<file path="src/rtl/alu_pipe_pkg.sv">
// Shared constants and stage-register control fields for the pipelined slice ALU.
package alu_pipe_pkg;

    localparam int SLICE_W = 16;

    // Function selects used most often by the issue logic.
    localparam logic [3:0] S_XOR = 4'b0110;
    localparam logic       M_XOR = 1'b1;
    localparam logic [3:0] S_ADD = 4'b1001;
    localparam logic       M_ADD = 1'b0;

    // Control portion of a stage register. The tag, result and operand fields
    // depend on the block parameters, so each stage wraps this struct in its
    // own full stage_t.
    typedef struct packed {
        logic       valid;
        logic [3:0] sel;
        logic       m;
        logic       carry;
    } stage_ctrl_t;

    // Carry handed to the next slice; logic mode never propagates a carry.
    function automatic logic stage_carry(input logic m, input logic slice_co);
        return m ? 1'b0 : slice_co;
    endfunction

endpackage

</file>
<file path="src/rtl/alu_16bits.sv">
// 16-bit slice ALU with 74181-style function select.
// Arithmetic mode computes X + Y + ci, logic mode returns ~(X ^ Y), where
// X and Y are operand terms picked by the S bits.
module alu_16bits (
    input  logic [15:0] a,
    input  logic [15:0] b,
    input  logic        ci,
    input  logic [3:0]  S,
    input  logic        M,
    output logic [15:0] s,
    output logic        co,
    output logic        c15
);

    logic [15:0] x;
    logic [15:0] y;
    logic [15:0] lo;
    logic        msb;

    assign x = a | (b & {16{S[0]}}) | (~b & {16{S[1]}});
    assign y = (a & ~b & {16{S[2]}}) | (a & b & {16{S[3]}});

    // The low 15 bits are summed separately so the carry into bit 15 is
    // visible for signed-overflow detection.
    assign lo  = {1'b0, x[14:0]} + {1'b0, y[14:0]} + {15'd0, ci};
    assign msb = x[15] ^ y[15] ^ lo[15];

    // Select between logic and arithmetic results
    always_comb begin
        // NOTE: every output gets a default first so no path leaves one unassigned (no latch).
        s   = ~(x ^ y);
        co  = 1'b0;
        c15 = 1'b0;
        if (!M) begin
            s   = {msb, lo[14:0]};
            co  = (x[15] & y[15]) | (lo[15] & (x[15] ^ y[15]));
            c15 = lo[15];
        end
    end

endmodule

</file>
<file path="src/rtl/alu_pipe_stage.sv">
// One pipeline stage: computes slice K of the result and registers it with
// the carried operation state. Holds its register while en is low.
module alu_pipe_stage
    import alu_pipe_pkg::*;
#(
    parameter int WIDTH = 64,
    parameter int TAG_W = 4,
    parameter int K     = 0
) (
    input  logic              clk,
    input  logic              rst,
    input  logic              en,
    input  stage_ctrl_t       up_ctrl,
    input  logic [TAG_W-1:0]  up_tag,
    input  logic [WIDTH-1:0]  up_res,
    input  logic [WIDTH-1:0]  up_a,
    input  logic [WIDTH-1:0]  up_b,
    output stage_ctrl_t       ctrl,
    output logic [TAG_W-1:0]  tag,
    output logic [WIDTH-1:0]  res,
    output logic [WIDTH-1:0]  a,
    output logic [WIDTH-1:0]  b,
    output logic [WIDTH-1:0]  res_next,
    output logic              co_next,
    output logic              c15_next
);

    typedef struct packed {
        stage_ctrl_t      ctrl;
        logic [TAG_W-1:0] tag;
        logic [WIDTH-1:0] res;
        logic [WIDTH-1:0] a;
        logic [WIDTH-1:0] b;
    } stage_t;

    stage_t      d;
    stage_t      q;
    logic [15:0] slice_s;
    logic        slice_co;
    logic        slice_c15;

    alu_16bits u_slice (
        .a   (up_a[K*SLICE_W +: SLICE_W]),
        .b   (up_b[K*SLICE_W +: SLICE_W]),
        .ci  (up_ctrl.carry),
        .S   (up_ctrl.sel),
        .M   (up_ctrl.m),
        .s   (slice_s),
        .co  (slice_co),
        .c15 (slice_c15)
    );

    // Merge this slice's result into the carried state
    always_comb begin
        d                          = '0;
        d.ctrl                     = up_ctrl;
        d.ctrl.carry               = stage_carry(up_ctrl.m, slice_co);
        d.tag                      = up_tag;
        d.res                      = up_res;
        d.res[K*SLICE_W +: SLICE_W] = slice_s;
        d.a                        = up_a;
        d.b                        = up_b;
    end

    // Stage register: clear on reset, hold while the pipe is stalled
    always_ff @(posedge clk) begin
        // NOTE: data fields are cleared along with valid so out_* read zero after reset.
        if (rst) begin
            q <= '0;
        end else if (en) begin
            // NOTE: non-blocking so every stage samples its upstream's pre-edge value.
            q <= d;
        end
    end

    assign ctrl     = q.ctrl;
    assign tag      = q.tag;
    assign res      = q.res;
    assign a        = q.a;
    assign b        = q.b;
    assign res_next = d.res;
    assign co_next  = d.ctrl.carry;
    assign c15_next = slice_c15;

endmodule

</file>
<file path="src/rtl/alu_pipe_nbits.sv">
// Pipelined WIDTH-bit ALU built from 16-bit slices, one slice per stage, with
// a valid/ready handshake, tag passthrough and zero/overflow flags.
module alu_pipe_nbits
    import alu_pipe_pkg::*;
#(
    parameter int WIDTH = 64,
    parameter int TAG_W = 4
) (
    input  logic             clk,
    input  logic             rst,
    input  logic             in_valid,
    output logic             in_ready,
    input  logic [WIDTH-1:0] a,
    input  logic [WIDTH-1:0] b,
    input  logic             ci,
    input  logic [3:0]       S,
    input  logic             M,
    input  logic [TAG_W-1:0] tag,
    output logic             out_valid,
    input  logic             out_ready,
    output logic [WIDTH-1:0] s,
    output logic             co,
    output logic             zero,
    output logic             ovf,
    output logic [TAG_W-1:0] out_tag
);

    localparam int STAGES = WIDTH / SLICE_W;

    generate
        if (WIDTH < SLICE_W || (WIDTH % SLICE_W) != 0) begin : g_bad_width
            $error("alu_pipe_nbits: WIDTH must be a positive multiple of 16");
        end
    endgenerate

    // Index 0 is the issue side; index k+1 is the output of stage k.
    stage_ctrl_t      ctrl_w     [0:STAGES];
    logic [TAG_W-1:0] tag_w      [0:STAGES];
    logic [WIDTH-1:0] res_w      [0:STAGES];
    logic [WIDTH-1:0] a_w        [0:STAGES];
    logic [WIDTH-1:0] b_w        [0:STAGES];
    logic [WIDTH-1:0] res_next_w [0:STAGES-1];
    logic             co_next_w  [0:STAGES-1];
    logic             c15_next_w [0:STAGES-1];

    logic stall;
    logic en;

    // A single global stall freezes every stage while the result waits.
    assign stall    = out_valid && !out_ready;
    assign en       = !stall;
    assign in_ready = !stall;

    assign ctrl_w[0] = '{valid: in_valid, sel: S, m: M, carry: ci};
    assign tag_w[0]  = tag;
    assign res_w[0]  = '0;
    assign a_w[0]    = a;
    assign b_w[0]    = b;

    genvar k;
    generate
        for (k = 0; k < STAGES; k++) begin : g_stage
            alu_pipe_stage #(
                .WIDTH (WIDTH),
                .TAG_W (TAG_W),
                .K     (k)
            ) u_stage (
                .clk      (clk),
                .rst      (rst),
                .en       (en),
                .up_ctrl  (ctrl_w[k]),
                .up_tag   (tag_w[k]),
                .up_res   (res_w[k]),
                .up_a     (a_w[k]),
                .up_b     (b_w[k]),
                .ctrl     (ctrl_w[k+1]),
                .tag      (tag_w[k+1]),
                .res      (res_w[k+1]),
                .a        (a_w[k+1]),
                .b        (b_w[k+1]),
                .res_next (res_next_w[k]),
                .co_next  (co_next_w[k]),
                .c15_next (c15_next_w[k])
            );
        end
    endgenerate

    // Flags come from the fully assembled result entering the last stage
    always_ff @(posedge clk) begin
        if (rst) begin
            zero <= 1'b0;
            ovf  <= 1'b0;
        end else if (en) begin
            zero <= (res_next_w[STAGES-1] == '0);
            ovf  <= !ctrl_w[STAGES-1].m && (c15_next_w[STAGES-1] ^ co_next_w[STAGES-1]);
        end
    end

    assign out_valid = ctrl_w[STAGES].valid;
    assign s         = res_w[STAGES];
    assign co        = ctrl_w[STAGES].carry;
    assign out_tag   = tag_w[STAGES];

endmodule

</file>
<file path="config.mk">
export PLATFORM = ihp-sg13g2
export DESIGN_NAME = alu_pipe_nbits
export DESIGN_NICKNAME = d
export VERILOG_FILES = /design/src/rtl/alu_pipe_pkg.sv /design/src/rtl/alu_16bits.sv /design/src/rtl/alu_pipe_stage.sv /design/src/rtl/alu_pipe_nbits.sv
export SDC_FILE = /design/constraint.sdc
export NUM_CORES = 1
export LEC_CHECK = 0
export ABC_AREA = 1
export BUFFER_PORTS_ARGS = -buffer_cell sg13g2_buf_2
export CORE_AREA = 24 24 318 321
export DETAILED_ROUTE_END_ITERATION = 16
export DIE_AREA = 0 0 342 345
export GPL_TIMING_DRIVEN = 1
export SETUP_SLACK_MARGIN = 0.4
export SYNTH_ARGS = -nofsm -noshare
export SYNTH_HDL_FRONTEND = slang
export SYNTH_SLANG_ARGS = --single-unit
export TNS_END_PERCENT = 10
</file>
<file path="constraint.sdc">
create_clock -name clk -period 2.8 [get_ports clk]
set_input_delay 0.56 -clock clk [delete_from_list [all_inputs] [get_ports clk]]
set_output_delay 0.56 -clock clk [all_outputs]
set_load 0.01 [all_outputs]
</file>
==> flow_summary.toml, run 1 <==
[grt]
antenna_found_initial = 0
grt_overflow = 0
grt_pass1_vias = 18000
grt_pass1_wl_mm = 118
track_usage = 0.0836
grt_max_degree = 9

[timing]
setup_violations = 0
finalSetupTns_ns = 0
drv_fanout = 0
finalCriticalPeriod_ns = 2.17
slew-limit-headroom = 0.851
period_share = 0.775
slew_viol_final = 0
rsz0062_at_grt = "no"
finalHoldViolCount = 0
fmax_mhz = 461
tightestPinTransition_ns = 0.375
final.setup_skew_ns = 0.0109

[routing]
metal3_wirelength_mm = 37.9
via_count = 17000
wl_metal4_mm = 1.37
detail_route.wirelength.metal2_mm = 36.7
first_pass_iters = 5
final_antenna_net_count = 0
wl_per_cell_um = 24.7
drtIter0Drc = 749
via_per_inst = 5.51
drc = 0
drt-total-wl_mm = 76.0

[clock_tree]
clockRootBuffer = "buf_16"
postCtsHoldBufs = 0
numCtsBuffers = 59
cts.clk_slew.worst_paths_ns = 0.03
cts.path.max_buffers = 3
clk-insertion-delay-late_ns = 0.29
cts_tree = "built"
cts_max_level = 3
clock-sinks = 393

[setup_path]
worstSetupStartpoint = "g_stage[2].u_stage.ctrl[4]"
arrival_ns = 2.33
r2r-end = "zero"
worstSetupStartpointType = "flop"
r2r_cells = 16
r2r_slack_ns = 0.63
required_ns = 2.96
crit_fanout = 8
crit_end = "zero"
regToRegStartpoint = "g_stage[2].u_stage.ctrl[4]"
end_kind = "flop"
crit_type = "flop to flop"

[floorplan]
io_pins = 215
coreArea_um2 = 85500
initial_core_util = 0.431
rows = 77
dieArea_um2 = 118000
tapCellCount = 0
die-width_um = 342
die_h_um = 345

[logic_synthesis]
synth_top_area_cell = "dfrbpq_1"
yosysSeqAreaShare = 0.523
ys.warnings.count = 1
avgSynthCellArea_um2 = 15.5
ys_dominant_reg_cell = "dfrbpq_1"
syn_inst = 2375
synth_seq_cells = 393
post-synth-top-area-fraction = 0.523
ys_types = 32
synth.top_cells.by_area = "dfrbpq_1 (52%), a21oi_1 (13%), o21ai_1 (12%)"
syn-cell-area_um2 = 36800

[layout]
drive_above_1_share = 0.130
area_delta_synth_final_pct = 19.8
final_cell_area_um2 = 44100
multi_input_area_um2 = 13700
regArea_um2 = 19300
diodes = 0
fillers = 4918
final_cell_mix = "a21oi_1 (511), o21ai_1 (484), dfrbpq_1 (393), tiehi (393), inv_1 (280)"
final_common_cell = "a21oi_1"
final_nets = 3219

[placement]
place_area_um2 = 41100
gp_congestion = 0.528
port-buffer-count = 214
detailed_place_hpwl_mm = 62.0

[job]
cap_violations = 0

[pwr]
vdd_drop_max_uv = 18900
p_total_uw = 14400
power_leakage_uw = 2.83
p_per_area_nw_per_um2 = 327

[hold_path]
worstHoldPathType = "flop to flop"

[status]
status = "completed"
[cell usage after synthesis, types with 4 or more instances]
| master | count |
|---|---|
| a21oi_1 | 511 |
| o21ai_1 | 484 |
| dfrbpq_1 | 393 |
| inv_1 | 279 |
| buf_1 | 142 |
| nor2_1 | 118 |
| nand2_1 | 115 |
| nand2_2 | 82 |
| xnor2_1 | 48 |
| buf_8 | 31 |
| nand3_1 | 30 |
| nor3_1 | 29 |
| buf_4 | 14 |
| nand2b_1 | 12 |
| nand4_1 | 12 |
| nor2b_1 | 12 |
| buf_2 | 9 |
| nor4_1 | 9 |
| xor2_1 | 7 |
| buf_16 | 5 |
| inv_2 | 5 |
| nand3b_1 | 5 |
| and2_1 | 4 |
| inv_4 | 4 |
| nand2b_2 | 4 |
[metal layers]
| metal | vias up | track usage | part of all wire |
|---|---|---|---|
| Metal5 | - | 0 | 0.00033 |
| Metal4 | 3 | 0.00145 | 0.018 |
| Metal3 | 251 | 0.151 | 0.50 |
| Metal2 | 7524 | 0.185 | 0.48 |
| Metal1 | 9222 | - | - |
[area by class of cell]
class	count	area share
inverter	289	0.0367
sequential	393	0.437
clock buffer	66	0.0679
tie	393	0.0647
multi-input combinational	1491	0.310
clock inverter	1	0.000123
timing repair buffer	450	0.0842
[worst min-delay path by stage]
stage	to	start	cells after the start	slack, ns
finish	g_stage[3].u_stage.res[38]	g_stage[3].u_stage.res[38]	2	0.28
floorplan	g_stage[0].u_stage.a[40]	g_stage[0].u_stage.a[40]	2	0.27
CTS	g_stage[1].u_stage.tag[3]	g_stage[0].u_stage.tag[3]	2	0.28
detailed placement	g_stage[3].u_stage.res[38]	g_stage[3].u_stage.res[38]	2	0.28
global route	g_stage[1].u_stage.res[11]	g_stage[1].u_stage.res[11]	2	0.30
global placement	g_stage[3].u_stage.res[32]	g_stage[3].u_stage.res[32]	2	0.28
[flip-flops by register name, summed over array words and instances (netlist names)]
name	cells
g_stage.u_stage.a	96
g_stage.u_stage.b	96
g_stage.u_stage.ctrl	23
g_stage.u_stage.res	160
g_stage.u_stage.tag	16
ovf	1
zero	1
[timing repair]
action | in CTS | in global routing
resized for setup | 0 | 1
endpoints found under the setup margin | 0 | 1
setup buffers | 0 | 0
[kinds of logic after synthesis]
| logic type | Yosys count | synth area share |
|---|---|---|
| buffers and inverters | 490 | 0.106 |
| other | 1 | 0.000197 |
| AND/OR/NAND/NOR | 438 | 0.103 |
| XOR/XNOR | 55 | 0.0217 |
| flip-flops | 393 | 0.523 |
| AO/OA/AOI/OAI | 998 | 0.246 |
[worst max-delay path, cell delays in order (launching register included)]
cell      delay, ns
dfrbpq_1       0.19
buf_1          0.19
o21ai_1        0.22
nand2_1        0.11
xnor2_1        0.19
nand4_1        0.24
nor3_1         0.15
nand2_1        0.08
nor3_1         0.12
nand2_1        0.08
nor2_1         0.07
nand3_1        0.09
nor2_2         0.07
nand3_1        0.09
nor2b_2        0.07
nand2_2        0.05
a21oi_2        0.05
[power by group]
part / switching [uW] / total [uW] / internal, uW
sequential: 162 / 8240 / 8080
clock: 1700 / 5120 / 3420
combinational: 683 / 1070 / 391
[metrics by stage]
stage          setup WS [ns]  std cells  utilization  hold WS, ns
2_1_floorplan          0.789       2767            -        0.267
3_3_place_gp           0.476       3016        0.481        0.277
3_5_place_dp           0.412       3016        0.481        0.279
4_1_cts                0.564       3083        0.516        0.278
5_1_grt                0.402       3083        0.516        0.302
6_report               0.629       3083        0.516        0.285
Power figures use the tool's default switching activity.
==> run 2, diff against run 1 <==
- clock period: 2.8 -> 1.8 ns (I/O delays scaled with it)
==> flow_summary.toml, run 2 (same netlist as run 1, synthesis figures left out) <==
[setup_path]
worstSetupStartpointType = "flop"
required_ns = 1.97
arrival_ns = 2.16
end_kind = "flop"
crit_fanout = 3
crit_type = "flop to flop"
r2r_cells = 25

[timing]
finalSetupTns_ns = -1.88
finalCriticalPeriod_ns = 2.00
final.setup_skew_ns = 0.00690
slew-limit-headroom = 0.869
drv_fanout = 0
tightestPinTransition_ns = 0.329
rsz0062_at_grt = "yes"
setup_violations = 17
whs_ns = 0.237
finalHoldViolCount = 0
layout_setup_ws_ns = -0.198
slew_viol_final = 0
period_share = 1.11
fmax_mhz = 500

[layout]
final_cells = 3374
area_delta_synth_final_pct = 29.1
fin_util = 0.556
final_cell_mix = "a21oi_1 (493), o21ai_1 (484), buf_1 (413)"
drive_above_1_share = 0.182
final_common_cell = "a21oi_1"
diodes = 0
fillers = 4725
regArea_um2 = 19300
largest_register_ff_count = 160
final_nets = 3510
multi_input_area_um2 = 14100

[placement]
gp_congestion = 0.530
port-buffer-count = 214
dp.cells = 3243
detailed_place_hpwl_mm = 64.0

[routing]
drc = 0
wl_per_cell_um = 23.8
drt-total-wl_mm = 80.2
via_count = 18100
first_pass_iters = 4
via_per_inst = 5.36
drtIter0Drc = 791
final_antenna_net_count = 0

[pwr]
vdd_drop_max_uv = 15400
p_per_area_nw_per_um2 = 479
p_total_uw = 22800
power_leakage_uw = 2.67

[clock_tree]
cts_tree = "built"
cts.clk_slew.worst_paths_ns = 0.02
cts_max_level = 3
numCtsBuffers = 59
cts.path.max_buffers = 3
postCtsHoldBufs = 0
clock-sinks = 393
clk-insertion-delay-late_ns = 0.29
clockRootBuffer = "buf_16"

[grt]
track_usage = 0.0869
grt_max_degree = 9
grt_pass1_vias = 18700
antenna_found_initial = 0
grt_overflow = 0
grt_pass1_wl_mm = 122

[floorplan]
die-width_um = 342
die_h_um = 345
io_pins = 215
initial_core_util = 0.431
coreArea_um2 = 85500
rows = 77
tapCellCount = 0
dieArea_um2 = 118000

[hold_path]
worstHoldPathType = "primary input to flop"
hold_depth = 2

[status]
violations = "negative setup slack"
status = "finished with violations"

[job]
cap_violations = 0
## run 2: cell type report
type,instances,area share
sequential,393,0.406
clock inverter,1,0.000115
clock buffer,66,0.0630
multi-input combinational,1491,0.296
inverter,289,0.0351
tie,393,0.0600
timing repair buffer,741,0.140
## run 2: stage by stage
stage | setup WS [ns] | instance area [um^2]
after floorplan | 0.0343 | 39700
after global placement | -0.305 | 42900
after detailed placement | -0.327 | 42900
after CTS | -0.118 | 47000
after global routing | -0.336 | 47500
final | -0.198 | 47500
## run 2: final timing paths
path,from,slack (ns),to
setup reg to reg,g_stage[2].u_stage.b[48],-0.20,zero
hold reg to reg,g_stage[3].u_stage.res[45],0.29,g_stage[3].u_stage.res[45]
hold / removal,rst,0.24,zero
setup / recovery,g_stage[2].u_stage.b[48],-0.20,zero
## run 2: critical path, cell delays in order (launching register included)
cell and delay, ns:
dfrbpq_2 0.19, inv_2 0.04, nand2_1 0.04, nand3_1 0.10, nand2_2 0.06, nand2_2 0.06
buf_2 0.09, nand2_2 0.04, nand2_2 0.04, nand2_2 0.04, nand2_2 0.05, nand2_2 0.04
nand2_2 0.06, buf_1 0.09, nand2_2 0.04, nand3_1 0.09, xor2_1 0.14, nor3_2 0.11
nand2_1 0.06, nor2_1 0.07, nand3_1 0.10, nor2_2 0.06, nand3_1 0.09, nor2b_2 0.07
nand2_2 0.06, a21oi_2 0.06
## run 2: timing repair
action / in CTS / in global routing
resized for setup: 164 / 83
pin swaps: 55 / 49
endpoints found under the setup margin: 352 / 193
setup buffers: 53 / 11
hold endpoints to repair: 0 / 0
## run 2: layer usage
metal	routed length, um	vias up	global-route usage
Metal5	15	-	0
Metal4	1760	8	0.00156
Metal3	38800	270	0.155
Metal2	39500	7998	0.195
Metal1	-	9817	-
## run 2: power breakdown
group	switching, uW	internal, uW
Combinational	1190	813
Clock	2630	5320
Sequential	238	12600
Total	4060	18700
==> run 3, diff against run 2 <==
- BUFFER_PORTS_ARGS: -buffer_cell sg13g2_buf_2 -> unset
- CORE_AREA: 24 24 318 321 -> 25 25 319 322
- DIE_AREA: 0 0 342 345 -> 0 0 344 347
- DONT_BUFFER_PORTS: unset -> 1
- clock period: 1.8 -> 1.63 ns (I/O delays scaled with it)
==> flow_summary.toml, run 3 (same netlist as run 1, synthesis figures left out) <==
[timing]
final.setup_skew_ns = 0.00833
finalHoldViolCount = 0
layout_setup_ws_ns = -0.391
tightestPinTransition_ns = 0.279
setup_violations = 35
finalCriticalPeriod_ns = 2.02
drv_fanout = 0
slew_viol_final = 0
slew-limit-headroom = 0.889
finalSetupTns_ns = -6.69
rsz0062_at_grt = "yes"
period_share = 1.24
fmax_mhz = 495

[floorplan]
dieArea_um2 = 119000
die_h_um = 347
die-width_um = 344
tapCellCount = 0
coreArea_um2 = 86500
io_pins = 215
rows = 78
initial_core_util = 0.426

[layout]
largest_register_ff_count = 160
final_nets = 3363
fin_util = 0.549
area_delta_synth_final_pct = 28.9
fillers = 4731
final_cell_mix = "a21oi_1 (496), o21ai_1 (484), buf_1 (426)"
diodes = 0
final_cells = 3227
final_cell_area_um2 = 47500
regArea_um2 = 19300
final_common_cell = "a21oi_1"
multi_input_area_um2 = 14100
drive_above_1_share = 0.142

[routing]
final_antenna_net_count = 0
via_count = 17900
via_per_inst = 5.53
drt-total-wl_mm = 80.5
wl_per_cell_um = 24.9
drc = 0
metal3_wirelength_mm = 37.8
drtIter0Drc = 861
first_pass_iters = 5
detail_route.wirelength.metal2_mm = 40.4
wl_metal4_mm = 2.30

[setup_path]
arrival_ns = 2.19
worstSetupStartpointType = "flop"
r2r_slack_ns = -0.39
r2r_cells = 25
crit_fanout = 3
end_kind = "flop"
crit_type = "flop to flop"
required_ns = 1.80

[job]
cap_violations = 0

[grt]
track_usage = 0.0850
grt_pass1_vias = 17900
grt_overflow = 0
grt_max_degree = 18
grt_pass1_wl_mm = 120
antenna_found_initial = 0

[placement]
detailed_place_hpwl_mm = 62.8
dp.cells = 3038
pre_cts_slack_ns = -0.501
port-buffer-count = 0
place_area_um2 = 41300
gp_congestion = 0.524

[status]
violations = "negative setup slack"
status = "finished with violations"

[clock_tree]
cts.path.max_buffers = 3
cts_max_level = 3
numCtsBuffers = 59
clock-sinks = 393
cts_tree = "built"
clockRootBuffer = "buf_16"
postCtsHoldBufs = 0
clk-insertion-delay-late_ns = 0.29
cts.clk_slew.worst_paths_ns = 0.03

[pwr]
vdd_drop_max_uv = 8240
p_per_area_nw_per_um2 = 528
power_leakage_uw = 2.77

[hold_path]
hold_depth = 1
worstHoldPathType = "primary input to flop"
run 3: changes by cell type in the layout (fill, tap and decap cells not counted), sizes merged:
cell / change
buf: -147
run 3: worst paths after layout:
kind                            start                  endpoint
max          g_stage[1].u_stage.b[32]  g_stage[1].u_stage.b[32]
min                               rst                      zero
max reg2reg  g_stage[1].u_stage.b[32]  g_stage[1].u_stage.b[32]
min reg2reg  g_stage[0].u_stage.a[56]  g_stage[1].u_stage.a[56]
run 3: critical path: stages (launching register included):
cell and delay, ns:
dfrbpq_2 0.20, inv_4 0.04, buf_1 0.06, buf_1 0.07
buf_1 0.07, buf_1 0.06, buf_1 0.07, buf_1 0.07
buf_1 0.06, buf_1 0.07, buf_1 0.06, buf_1 0.06
buf_1 0.06, buf_1 0.06, buf_1 0.06, buf_1 0.07
buf_1 0.09, buf_1 0.09, buf_1 0.08, buf_1 0.07
buf_1 0.08, buf_1 0.08, buf_1 0.07, buf_1 0.07
buf_1 0.07, a21oi_2 0.05
run 3: area by class of cell:
type / count / area share
Timing Repair Buffer: 594 / 0.138
Clock inverter: 1 / 0.000115
Tie cell: 393 / 0.0601
Sequential cell: 393 / 0.406
Inverter: 289 / 0.0359
Multi-Input combinational cell: 1491 / 0.296
Clock buffer: 66 / 0.0631
run 3: what timing repair did:
action / in CTS / in global routing
hold endpoints to repair: 0 / 0
gates resized for setup: 197 / 166
setup buffers: 90 / 32
pin swaps: 60 / 79
setup endpoints to repair: 364 / 237
run 3: power breakdown:
group / switching [uW] / internal, uW
logic: 1210 / 855
registers: 320 / 13900
clock network: 2920 / 5880
total: 4460 / 20600
run 3: metrics by stage:
step | hold WS [ns] | total power (uW)
after global routing | 0.0305 | 25800
after floorplan | 0.267 | 15500
after CTS | 0.0345 | 25000
after detailed placement | 0.281 | 16100
after global placement | 0.278 | 16000
final | 0.0869 | 25100
run 3: layer usage:
metal / up-vias / global-route usage / part of all wire
Metal1: 9556 / - / -
Metal2: 7964 / 0.195 / 0.50
Metal5: - / 0 / 0
Metal3: 339 / 0.147 / 0.47
Metal4: 0 / 0.00257 / 0.029
